==> src/rtl/cpu_core_param.sv <==
// Small parameterised accumulator-style CPU: fetch/decode/operand/mem/exec FSM
// around a register file, with a single request/ready memory port.
module cpu_core_param #(
    parameter int DATA_W   = 8,
    parameter int ADDR_W   = 8,
    parameter int NUM_REGS = 4
) (
    input  logic                        i_clk,
    input  logic                        i_rst,
    output logic                        o_mem_req,
    output logic                        o_mem_we,
    output logic [ADDR_W-1:0]           o_mem_addr,
    output logic [DATA_W-1:0]           o_mem_wdata,
    input  logic                        i_mem_ready,
    input  logic [DATA_W-1:0]           i_mem_rdata,
    input  logic [$clog2(NUM_REGS)-1:0] i_dbg_sel,
    output logic [DATA_W-1:0]           o_dbg_data,
    output logic [ADDR_W-1:0]           o_pc,
    output logic                        o_halted,
    output logic                        o_pc_wrap,
    output logic                        o_zr,
    output logic                        o_ng,
    output logic                        o_pa,
    output logic                        o_co,
    output logic                        o_of
);
    localparam int RW = $clog2(NUM_REGS);
    localparam int MSB = DATA_W - 1;

    localparam logic [2:0] S_FETCH   = 3'd0;
    localparam logic [2:0] S_DECODE  = 3'd1;
    localparam logic [2:0] S_OPERAND = 3'd2;
    localparam logic [2:0] S_MEM     = 3'd3;
    localparam logic [2:0] S_EXEC    = 3'd4;
    localparam logic [2:0] S_HALT    = 3'd5;

    localparam logic [3:0] OP_LDI = 4'h1;
    localparam logic [3:0] OP_LD  = 4'h2;
    localparam logic [3:0] OP_ST  = 4'h3;
    localparam logic [3:0] OP_ADD = 4'h4;
    localparam logic [3:0] OP_SUB = 4'h5;
    localparam logic [3:0] OP_AND = 4'h6;
    localparam logic [3:0] OP_OR  = 4'h7;
    localparam logic [3:0] OP_XOR = 4'h8;
    localparam logic [3:0] OP_MOV = 4'h9;
    localparam logic [3:0] OP_JMP = 4'hA;
    localparam logic [3:0] OP_JZ  = 4'hB;
    localparam logic [3:0] OP_JC  = 4'hC;
    localparam logic [3:0] OP_HLT = 4'hF;

    logic [2:0]        state;
    logic [ADDR_W-1:0] pc;
    logic [ADDR_W-1:0] addr_q;
    logic [DATA_W-1:0] ir;
    logic [DATA_W-1:0] regs [NUM_REGS];

    logic [3:0]        op;
    logic [RW-1:0]     rd;
    logic [RW-1:0]     rs;
    logic              handshake;
    logic              jump_taken;
    logic [DATA_W:0]   alu_ext;
    logic [DATA_W-1:0] alu_res;
    logic              alu_co;
    logic              alu_of;

    assign op = ir[DATA_W-1 -: 4];
    assign rd = ir[DATA_W-5 -: RW];
    assign rs = ir[DATA_W-5-RW -: RW];

    // Request is gated by reset so an access in flight is dropped immediately
    // and the first fetch is presented in the very cycle reset is released.
    assign o_mem_req   = !i_rst && (state == S_FETCH || state == S_OPERAND || state == S_MEM);
    assign o_mem_we    = !i_rst && (state == S_MEM) && (op == OP_ST);
    assign o_mem_addr  = (state == S_MEM) ? addr_q : pc;
    assign o_mem_wdata = regs[rs];
    assign handshake   = o_mem_req && i_mem_ready;

    assign o_dbg_data = regs[i_dbg_sel];
    assign o_pc       = pc;
    assign o_halted   = (state == S_HALT);

    assign jump_taken = (op == OP_JMP) || (op == OP_JZ && o_zr) || (op == OP_JC && o_co);

    always_comb begin
        alu_ext = '0;
        alu_res = '0;
        alu_co  = 1'b0;
        alu_of  = 1'b0;
        case (op)
            OP_ADD: begin
                alu_ext = {1'b0, regs[rd]} + {1'b0, regs[rs]};
                alu_res = alu_ext[DATA_W-1:0];
                alu_co  = alu_ext[DATA_W];
                alu_of  = (regs[rd][MSB] == regs[rs][MSB]) && (alu_res[MSB] != regs[rd][MSB]);
            end
            OP_SUB: begin
                // The extra top bit of the extended difference is the borrow.
                alu_ext = {1'b0, regs[rd]} - {1'b0, regs[rs]};
                alu_res = alu_ext[DATA_W-1:0];
                alu_co  = alu_ext[DATA_W];
                alu_of  = (regs[rd][MSB] != regs[rs][MSB]) && (alu_res[MSB] != regs[rd][MSB]);
            end
            OP_AND: alu_res = regs[rd] & regs[rs];
            OP_OR:  alu_res = regs[rd] | regs[rs];
            OP_XOR: alu_res = regs[rd] ^ regs[rs];
            default: alu_res = '0;
        endcase
    end

    always_ff @(posedge i_clk) begin
        if (i_rst) begin
            state     <= S_FETCH;
            pc        <= '0;
            addr_q    <= '0;
            ir        <= '0;
            o_pc_wrap <= 1'b0;
            o_zr      <= 1'b0;
            o_ng      <= 1'b0;
            o_pa      <= 1'b0;
            o_co      <= 1'b0;
            o_of      <= 1'b0;
            for (int i = 0; i < NUM_REGS; i++) regs[i] <= '0;
        end else begin
            o_pc_wrap <= 1'b0;
            case (state)
                S_FETCH: if (handshake) begin
                    ir        <= i_mem_rdata;
                    pc        <= pc + 1'b1;
                    o_pc_wrap <= &pc;
                    state     <= S_DECODE;
                end
                S_DECODE: begin
                    case (op)
                        OP_LDI, OP_LD, OP_ST, OP_JMP, OP_JZ, OP_JC: state <= S_OPERAND;
                        OP_ADD, OP_SUB, OP_AND, OP_OR, OP_XOR, OP_MOV: state <= S_EXEC;
                        OP_HLT: state <= S_HALT;
                        default: state <= S_FETCH;
                    endcase
                end
                S_OPERAND: if (handshake) begin
                    addr_q <= i_mem_rdata[ADDR_W-1:0];
                    if ((op == OP_JMP || op == OP_JZ || op == OP_JC) && jump_taken) begin
                        pc <= i_mem_rdata[ADDR_W-1:0];
                    end else begin
                        pc        <= pc + 1'b1;
                        o_pc_wrap <= &pc;
                    end
                    if (op == OP_LDI) regs[rd] <= i_mem_rdata;
                    state <= (op == OP_LD || op == OP_ST) ? S_MEM : S_FETCH;
                end
                S_MEM: if (handshake) begin
                    if (op == OP_LD) regs[rd] <= i_mem_rdata;
                    state <= S_FETCH;
                end
                S_EXEC: begin
                    if (op == OP_MOV) begin
                        regs[rd] <= regs[rs];
                    end else begin
                        regs[rd] <= alu_res;
                        o_zr     <= (alu_res == '0);
                        o_ng     <= alu_res[MSB];
                        o_pa     <= ~^alu_res;
                        o_co     <= alu_co;
                        o_of     <= alu_of;
                    end
                    state <= S_FETCH;
                end
                S_HALT: state <= S_HALT;
                default: state <= S_FETCH;
            endcase
        end
    end
endmodule

==> config.mk <==
export PLATFORM = asap7
export DESIGN_NAME = cpu_core_param
export DESIGN_NICKNAME = d
export VERILOG_FILES = /design/src/rtl/cpu_core_param.sv
export SDC_FILE = /design/constraint.sdc
export NUM_CORES = 1
export LEC_CHECK = 0
export ABC_AREA = 1
export BUFFER_PORTS_ARGS = -buffer_cell BUFx2_ASAP7_75t_R
export CAP_MARGIN = 20
export CORE_MARGIN = 1
export CORE_UTILIZATION = 40
export CORNER = TC
export CTS_CLUSTER_DIAMETER = 15
export CTS_CLUSTER_SIZE = 40
export DETAILED_ROUTE_END_ITERATION = 10
export GPL_TIMING_DRIVEN = 0
export PLACE_DENSITY_LB_ADDON = 0.2
export SLEW_MARGIN = 15
export SYNTH_ARGS = -nofsm -noshare
export SYNTH_HDL_FRONTEND = slang
export SYNTH_SLANG_ARGS = --single-unit
==> constraint.sdc <==
# times in ps, capacitances in fF
create_clock -name i_clk -period 430 [get_ports i_clk]
set_clock_uncertainty 15 [all_clocks]
set_input_delay 43 -clock i_clk [delete_from_list [all_inputs] [get_ports i_clk]]
set_output_delay 43 -clock i_clk [all_outputs]
set_load 3 [all_outputs]
Yosys cells after proc, flatten, opt, wreduce, memory -nomap -nowiden

Memories as Yosys holds them, arrays and structs flattened. A register that Yosys moved wholly into a read port is not among the register bits.
Cells that the tools add are included.

Add/subtract/negate cells: 3
Eq/ne operators: 24
Multiplexer cells: 49
Bitwise operators: 7
Reductions and logical operators: 28

Operators with widths:

| kind                  | count |
|---|---|
| $mux W8               | 8 |
| $pmux W8 S5           | 1 |
| $mux W1               | 24 |
| $eq A4 B4 Y1 const B  | 5 |
| $eq A4 B3 Y1 const B  | 4 |
| $pmux W8 S2           | 1 |
| $pmux W3 S5           | 1 |
| $mux W2               | 6 |
| $add A8 B8 Y9         | 1 |
| $logic_and A1 B1 Y1   | 9 |
| $mux W3               | 3 |
| $sub A8 B8 Y9         | 1 |
| $add A8 B1 Y8 const B | 1 |
| $and A8 B8 Y8         | 1 |
| $eq A4 B2 Y1 const B  | 2 |
| $logic_not A8 Y1      | 1 |
| $mux W4               | 2 |
| $or A8 B8 Y8          | 1 |
| $reduce_and A8 Y1     | 1 |
| $reduce_or A8 Y1      | 1 |
| $reduce_xnor A8 Y1    | 1 |
| $xor A8 B8 Y8         | 1 |
| $logic_or A1 B1 Y1    | 7 |
| $eq A3 B2 Y1 const B  | 2 |
| 14 further kinds      | 26 |

Register bits after elaboration: 33
Memory bits (writable): 32
Bits in read-only memories: 48
Input port bits: 13
Output and inout port bits: 41
Logic and storage cells: 123
Memories: 2

Memory list:

| memory           | words | bits a word | rd ports | clocked after memory_dff | write ports | line | text |
|---|---|---|---|---|---|---|---|
| (name not given) | 16    | 3           | 1        | 1                        | 0           | 134  | `case (op)` |
| regs             | 4     | 8           | 3        | 2                        | 4           | 55   | `logic [DATA_W-1:0] regs [NUM_REGS];` |

Logic depth before layout (Yosys ltp)

Gate-level depths: netlist of the first run.

Depth after elaboration: 14
Depth in mapped cells: 22
Depth with buffers taken out: 20

Worst setup path after synthesis of the first run

Ideal clock, no wire load.

Path kind: register to register
Start: reg (tool-made name)
End: reg o_pa
Library setup time: 20.6 ps
Arrival time: 450.9 ps
Data required time: 394.4 ps
Path slack: -56.5 ps
Stages on the path, launching flop included: 20
Buffers on the path: 2
Period minus slack after synthesis: 486.5 ps
Path through: DFFHQNx1 -> BUFx12f -> INVx11 -> BUFx12f -> NOR2x1 -> NOR2x1 -> NOR2x2 -> NAND2x1 -> INVx1 -> FAx1 -> MAJx2 -> AOI21x1 -> NAND2x1 -> AOI21x1 -> NOR3x1 -> XNOR2x2 -> OAI21x1 -> NAND2x1 -> AND2x4 -> OAI21x1

RTL lines:

| element              | line | text |
|---|---|---|
| end signal, assigned | 163  | `o_pa <= ~^alu_res;` |
| end, declared        | 23   | `output logic o_pa,` |

==> metrics.txt, run 1 <==
# setup viols final 31; DP HPWL roughly 1600 um; Synth Register Bits 72; Post-Route WL about 2100 um; sequential fraction of the synthesis area 24.6%; cell at the slowest stage of the critical path DFFHQNx1; Die Height 16.6 um; largest fanout on the critical path 9; Sink Count 72; largest net degree at the start of global routing 14; vias in the first global route 6,518; Unique masters post-synth 49; Clock Latency Late Sink 66 ps; endpoints failing hold 0; LEAKAGE 102 nW; Root Buffer BUFx4; Overall Power 0.000630 W; crit end category flop; final slew viol count 0; Finished Layout Cells 976; RSZ-0062 raised after global routing true; n_diodes 0; slowest cell delay on critical path 53 ps; Relative slew margins about three quarters; Clk pin slew, worst setup/hold paths 25 ps; # IOs 54; core area 209 um^2; PwrDens slightly above 6000 nW/um^2; CP Buf/Inv Count 6; Final Critical Period 499 ps; Routed Antenna Nets 0; worst path cell trace BUFx5 -> INVx6 -> OAI21x1 -> NOR2x1 -> NOR2x2 -> INVx2 -> NAND2x2 -> INVx2 -> FAx1 -> BUFx3 -> BUFx3 -> OR3x1 -> AND3x1 -> OR3x1 -> XOR2x2 -> XOR2x2 -> AND2x4 -> OAI21x1; vias per cell slightly above 7; # port buffers 50; Area contributors post-synth DFFHQNx1 25%, NOR2x1 11%, AO21x1 8.0%; Longest Clk Path Bufs 2; initial DRC count 157; VDD IR max 2.33 mV; Starting Density 41.0%; Post-Synthesis Cell Area 85.5 um^2; ratio of cells with drive above 1 in the final layout 35.2%; cell count after synthesis 745; syn_nets 760; largest area contributor in the netlist DFFHQNx1; number of H-tree levels 3; final RePlAce weighted congestion 0.573; placed insts 901; die width 16.6 um; fill count 1,144; Period Utilization, post-route 116%; setup ws final -68.6 ps; CP Class reg -> reg; worst hold-check path type in -> reg; All-Layer GR Usage 9.32%; first-pass GRT wire length around 3300 um; # nets final 880; Setup crit start kind flop; Crit path max-delay family simple AND/OR/NAND/NOR gates; DR WL/cell 2.20 um; area delta synth->final 18.8%; worst-margin pin slew 79.2 ps; CP required 468 ps; CTS tree done; status complete, but fails checks; Data arrival, critical path around 540 ps; Avg Synthesized Cell Area around 0.11 um^2; CTS Buf Count 9; Residual DRC 0; Total Die Area ~280 um^2; Pre-antenna DRT Iters 4; grt total ovfl 0; final core occ 48.7%; FP Rows 53; top cell type's share of synthesized area 24.6%; FMAX 2010 MHz; total number of vias 6,931; violated checks setup timing; Max Cap Viol 0; total of warnings raised by yosys 1
-- Yosys cell counts, drive strengths merged --
cell type and number:
NAND3 2, AOI211 1, AND2 24, AND3 25
OA21 22, AO32 15, OA211 17, MAJ 2
NOR2 124, OAI21 51, NAND2 64, INV 115
OAI22 12, AOI21 26, AO221 4, XOR2 5
NOR3 4, OR2 4, XNOR2 5, AND4 6
AO21 78, AND5 3, FA 2, AOI221 2
AOI22 2, AO22 20, DFFHQN 72, BUF 32
OR3 6
-- layer usage --
metal,wire (um),up-vias,GRT usage [%]
M1,-,2725,-
M2,806,3792,20.6
M3,1130,370,20.4
M4,175,44,1.86
M5,38,0,1.86
M6,0,0,0
M7,0,-,0
-- through the flow --
step                      hold slack (ps)  cell area (um^2)  TNS [ps]  setup slack (ps)
after floorplan                      40.3              85.8      -246             -45.8
after global placement               43.9              92.6     -1292             -85.3
after detailed placement             43.6              92.6     -1406             -89.9
after CTS                           0.131              99.5      -723             -57.1
after global routing               0.0220               102     -1639             -83.1
final                                4.13               102     -1186             -68.6
-- what timing repair did --
item                       CTS  global route
resized for setup           14            15
setup buffers               34            17
hold buffers                 7             2
setup endpoints to repair   31            34
hold endpoints to repair    14             3
gates cloned                 1             0
pin swaps                   29            21
-- registers in the layout (all words and copies together), names as in the netlist, named ones only --
signal and flops:
regs 32, addr_q 8, ir 8, o_pc 8, state 3, o_co 1, o_ng 1, o_of 1
o_pa 1, o_pc_wrap 1, o_zr 1
-- layout by cell type (no fill, tap or decap), types with 5 or more instances in the layout --
cell / instances
AND2x2: 22
AND3x1: 25
AND4x1: 6
AO21x1: 73
AO21x2: 5
AO22x1: 17
AO32x1: 15
AOI21x1: 26
BUFx2: 82
BUFx3: 45
BUFx4: 11
BUFx6f: 5
DFFHQNx1: 72
INVx1: 97
INVx2: 11
NAND2x1: 47
NAND2x2: 17
NOR2x1: 96
NOR2x2: 28
OA211x2: 17
OA21x2: 22
OAI21x1: 51
OAI22x1: 12
OR3x1: 6
XOR2x2: 5
-- path summary, 6_finish.rpt --
path / end / slack (ps) / depth (start not counted) / startpoint
max: o_pa$_SDFFE_PP0P_ / -69 / 18 / flop
min: o_pc[0]$_SDFFE_PP0P_ / 4 / 2 / i_rst
max reg2reg: o_pa$_SDFFE_PP0P_ / -69 / 18 / flop
min reg2reg: state[2]$_SDFFE_PP0P_ / 42 / 2 / flop
-- cell families after synthesis --
logic type / after synthesis / synth area share [%]
xor gates and xnor gates: 10 / 1.93
buffers and inverters: 147 / 10.7
adders and majority gates: 4 / 0.802
and+or+nand+nor: 262 / 29.6
AOI/OAI and AO/OA: 250 / 32.4
DFF: 72 / 24.6
-- power breakdown --
part | internal (W) | switching (W)
logic | 0.0000952 | 0.000136
clock network | 0.000109 | 0.0000787
registers | 0.000207 | 0.00000485
-- layout make-up --
| type | instances | area, um^2 | share of cell area [%] |
|---|---|---|---|
| timing repair buffer | 109 | 8.95 | 8.82 |
| sequential | 72 | 21.0 | 20.7 |
| clock inverter | 2 | 0.437 | 0.431 |
| inverter | 115 | 5.79 | 5.70 |
| buffer | 32 | 3.57 | 3.52 |
| multi-input combinational | 526 | 56.4 | 55.6 |
| clock buffer | 14 | 2.27 | 2.24 |
| tap | 106 | 3.09 | 3.04 |
Note: power is estimated with default switching activity, not from simulation.
==> run 2: changes to the inputs <==
- CORE_ASPECT_RATIO: unset -> 0.9
==> metrics.txt, run 2 (synthesis gave the netlist of run 1 again) <==
Starting Density 40.5%; most frequent cells in the layout 97 x INVx1, 96 x NOR2x1, 81 x BUFx2; Clk pwr share 26.3%; Setup crit start kind flop; violated checks setup timing; worst hold-check path type in -> reg; FMAX 2070 MHz; total number of vias just under 7,000; pre-CTS WS -92.7 ps; commonest non-fill, non-tap cell in the layout INVx1; CP required 466 ps; hold path start i_rst; ratio of cells with drive above 1 in the final layout 35.3%; Hold Worst Slack 4.02 ps; Data arrival, critical path 520 ps; Die Height 15.9 um; Top reg by flops regs; Sw Ratio 35.3%; Pint 0.000391 W; n_diodes 0; DR WL/cell roughly 2.2 um; Routed Antenna Nets 0; Clock Latency Late Sink 65 ps; Total Die Area 276 um^2; endpoints failing hold 0; final slew viol count 0; # nets final 881; core area 211 um^2; status complete, but fails checks; top sig layer M5; Logic pwr share 38.8%; # IOs 54; number of H-tree levels 3; Longest Clk Path Bufs 2; Period Utilization, post-route 113%; first-pass GRT wire length ~3300 um; DP HPWL 1650 um; sequential power share 35.0%; TNS Setup -876 ps; vias in the first global route 6,490; grt total ovfl 0; Residual DRC 0; R2R depth 20; FP Rows 51; FF-to-FF End o_pa$_SDFFE_PP0P_; area delta synth->final 18.4%; placed insts 897; hold path depth 2; LEAKAGE 103 nW; RSZ-0062 raised after global routing true; Clk pin slew, worst setup/hold paths 24 ps; Routed M2 length 858 um; final RePlAce weighted congestion between 0.5 and 0.6; largest fanout on the critical path 4; CTS Buf Count 9; worst-margin pin slew 75.3 ps; initial DRC count 175; max reg flops 32; Sink Count just over 70; Relative slew margins 76.5%; CTS tree done; Worst Hold Endpoint o_pc[2]$_SDFFE_PP0P_; Finished Layout Cells 972; # port buffers 50; Pre-antenna DRT Iters 4; WL M3 1050 um; Max Cap Viol 0; crit end category flop; Root Buffer BUFx4; largest net degree at the start of global routing 13; Net Sw Power approximately 0.00021 W; vias per cell 7.16; Final Critical Period ~480 ps; # setup viols final 32; PwrDens 5980 nW/um^2; CP Class reg -> reg; DR WL M4 186 um; Post-Route WL 2140 um; VDD IR max 2.11 mV; die width 17.4 um; All-Layer GR Usage under 10%; setup ws final -54.2 ps; flop-to-flop setup slack -54 ps; Overall Power 0.000605 W
-- run 2: cell types whose count changed in the layout (fill, tap and decap cells not counted), sizes merged --
cell     change
CKINVDC      -1
INV          +1
-- run 2: per-stage QoR --
stage,util (%),instance area [um^2]
global placement,43.8,92.4
CTS,47.2,99.7
floorplan,-,85.8
finish,47.9,101
global route,47.9,101
detailed placement,43.8,92.4
-- run 2: worst max-delay path by stage --
stage	endpoint	from	slack, ps	cells past startpoint
2_1_floorplan	o_pa$_SDFFE_PP0P_	flop	-46	19
3_3_place_gp	o_pa$_SDFFE_PP0P_	flop	-85	20
3_5_place_dp	o_pa$_SDFFE_PP0P_	flop	-93	20
4_1_cts	o_pa$_SDFFE_PP0P_	flop	-57	20
5_1_grt	o_pa$_SDFFE_PP0P_	flop	-78	20
6_report	o_pa$_SDFFE_PP0P_	flop	-54	20
-- run 2: cell type report --
type	count	area, um^2
Fill cell	1103	110
Multi-Input combinational cell	526	56.5
Sequential cell	72	21.0
Timing Repair Buffer	110	9.32
Inverter	115	5.79
Buffer	32	3.57
Tap cell	102	2.97
Clock buffer	13	1.88
Clock inverter	2	0.190
-- run 2: what timing repair did --
action                                  4_1_cts  5_1_grt
hold buffers                                  6        3
setup buffers                                38       12
endpoints found under the hold margin        17        3
endpoints found under the setup margin       31       34
resized for setup                            28        6
cloned                                        1        0
pin swaps                                    50       25
-- run 2: routing by layer --
| layer | vias up | global-route usage (%) |
|---|---|---|
| M5 | 0 | 1.79 |
| M4 | 49 | 2.31 |
| M1 | 2727 | - |
| M7 | - | 0 |
| M2 | 3793 | 22.3 |
| M3 | 389 | 19.8 |
| M6 | 0 | 0 |
-- run 2: power groups by stage --
stage	sequential, W	combinational, W	clock (W)
floorplan	0.000220	0.000174	0
global placement	0.000220	0.000201	0
detailed placement	0.000220	0.000202	0
CTS	0.000212	0.000228	0.000161
global route	0.000212	0.000244	0.000167
finish	0.000212	0.000235	0.000159
-- run 2: critical path, stage by stage (launching register included) --
cell and delay (ps):
DFFHQNx1 55, BUFx12 31, INVx8 11, BUFx12f 18, NOR2x2 10, NOR2x1 18, NOR2x2 20, NAND2x2 18
INVx2 12, FAx1 34, NOR2x1 25, OAI21x1 26, INVx1 16, NAND2x1 15, AOI21x1 14, NOR3x1 24
XNOR2x2 42, OAI21x1 9, NAND2x1 15, AND2x4 21, OAI21x1 11
==> run 3: changes to the inputs <==
- CORE_ASPECT_RATIO: 0.9 -> 1.1
- CTS_CLUSTER_SIZE: 40 -> unset
- PLACE_DENSITY: unset -> 0.58
- PLACE_DENSITY_LB_ADDON: 0.2 -> unset
==> metrics.txt, run 3 (synthesis gave the netlist of run 1 again) <==
total number of vias 6,917; final RePlAce weighted congestion 0.564; FMAX roughly 2100 MHz; n_diodes 0; FF-to-FF End o_pa$_SDFFE_PP0P_; Die Height roughly 17 um; Longest Clk Path Bufs 2; # port buffers 50; Root Buffer BUFx4; flop-to-flop setup slack -55 ps; Finished Layout Cells 967; max reg flops 32; pre-CTS WS -93.7 ps; Crit path max-delay family simple AND/OR/NAND/NOR gates; Clock Latency Late Sink around 65 ps; Multi-input gate area around 56 um^2; die width 15.9 um; Clk pin slew, worst setup/hold paths 27 ps; hold path start i_rst; largest fanout on the critical path 5; initial DRC count 130; register area 21.0 um^2; Sink Count 72; Max Cap Viol 0; fill count roughly 1,100; vias per cell 7.15; All-Layer GR Usage around 9.6%; RSZ-0062 raised after global routing true; design area 99.6 um^2; endpoints failing hold 0; CP Class reg -> reg; most frequent cells in the layout 100 x NOR2x1, 99 x INVx1, 81 x BUFx2; Pre-antenna DRT Iters 4; # nets final roughly 870; DP HPWL 1670 um; WP depth 20; DR WL M4 180 um; R2R depth 20; Period Utilization, post-route 113%; CP Buf/Inv Count 5; # IOs 54; CTS Buf Count 9; worst hold-check path type in -> reg; status complete, but fails checks; crit end category flop; worst-margin pin slew 76.5 ps; Data arrival, critical path 524 ps; CTS tree done; Worst Hold Endpoint o_pc[2]$_SDFFE_PP0P_; placed insts roughly 900; Total Die Area 276 um^2; Post-Route WL 2160 um; grt total ovfl 0; number of H-tree levels 3; Starting Density approximately two fifths; FP Rows 56; vias in the first global route between 6,000 and 7,000; Residual DRC 0; violated checks setup timing; final slew viol count 0; VDD IR max 2.08 mV; slowest cell delay on critical path 57 ps; Routed M2 length 814 um; WL M3 around 1100 um; area delta synth->final 16.5%; cell at the slowest stage of the critical path DFFHQNx1; DP Area 92.7 um^2; first-pass GRT wire length 3330 um; hold path depth 2; Final Critical Period roughly 490 ps; DR WL/cell 2.23 um; commonest non-fill, non-tap cell in the layout NOR2x1; Relative slew margins around 76%; Routed Antenna Nets 0; core area 210 um^2; CP required 469 ps; Top reg by flops regs; Setup crit start kind flop; Overall Power 0.000600 W; ratio of cells with drive above 1 in the final layout 33.3%; worst path cell trace BUFx12 -> INVx8 -> BUFx12f -> NOR2x2 -> NOR2x1 -> NOR2x2 -> INVx2 -> NAND2x2 -> INVx2 -> FAx1 -> MAJx2 -> AOI21x1 -> NAND2x1 -> AOI21x1 -> NOR3x1 -> XNOR2x2 -> OAI21x1 -> NAND2x1 -> AND2x4 -> OAI21x1; LEAKAGE 98.5 nW; PwrDens 6020 nW/um^2; largest net degree at the start of global routing 14; # setup viols final 32; setup ws final -55.4 ps
[run 3: cell types whose count changed in the layout (fill, tap and decap cells not counted), sizes merged]
cell,before,now
CKINVDC,0,1
BUF,155,139
[run 3: worst register-to-register path, delay by kind of cell (launching register included)]
kind	cells	stage delay, ps
fa+ha+maj	2	79
simple gates	8	148
buf+inv	5	85
flops	1	57
xor+xnor	1	43
compound gates	4	49
[run 3: how the worst max path moves through the flow]
stage / startpoint / endpoint / slack (ps)
after floorplan: flop / o_pa$_SDFFE_PP0P_ / -46
after global placement: flop / o_pa$_SDFFE_PP0P_ / -92
after detailed placement: flop / o_pa$_SDFFE_PP0P_ / -94
after CTS: flop / o_pa$_SDFFE_PP0P_ / -58
after global routing: flop / o_pa$_SDFFE_PP0P_ / -77
final: flop / o_pa$_SDFFE_PP0P_ / -55
[run 3: per-layer routing]
layer / track usage, % / share of wire, % / vias up
M1: - / - / 2695
M2: 21.9 / 38 / 3804
M3: 20.4 / 52 / 367
M4: 2.00 / 8.3 / 51
M5: 2.29 / 2.4 / 0
M6: 0 / 0 / 0
M7: 0 / 0 / -
[run 3: metrics by stage]
stage | util [%] | setup TNS [ps] | hold WS (ps)
global placement | 44.2 | -1432 | 44.7
global route | 47.5 | -1425 | 0.509
finish | 47.5 | -982 | 2.07
CTS | 46.6 | -883 | 0.340
floorplan | - | -246 | 40.3
detailed placement | 44.2 | -1541 | 45.2
[run 3: repair_timing]
item	in CTS	in global routing
pin swaps	26	37
gates cloned	1	0
hold buffers	7	2
hold endpoints to repair	13	2
gates resized for setup	14	9
setup endpoints to repair	33	33
setup buffers	17	18
[run 3: power breakdown]
part / switching [W] / internal (W)
logic: 0.000133 / 0.0000879
clock network: 0.0000787 / 0.0000886
registers: 0.00000478 / 0.000207
[run 3: layout make-up]
class,count,area share [%]
Tap cell,112,3.28
Multi-Input combinational cell,526,56.4
Sequential cell,72,21.1
Clock buffer,13,1.89
Timing Repair Buffer,94,7.52
Inverter,115,5.77
Clock inverter,3,0.512
Buffer,32,3.59
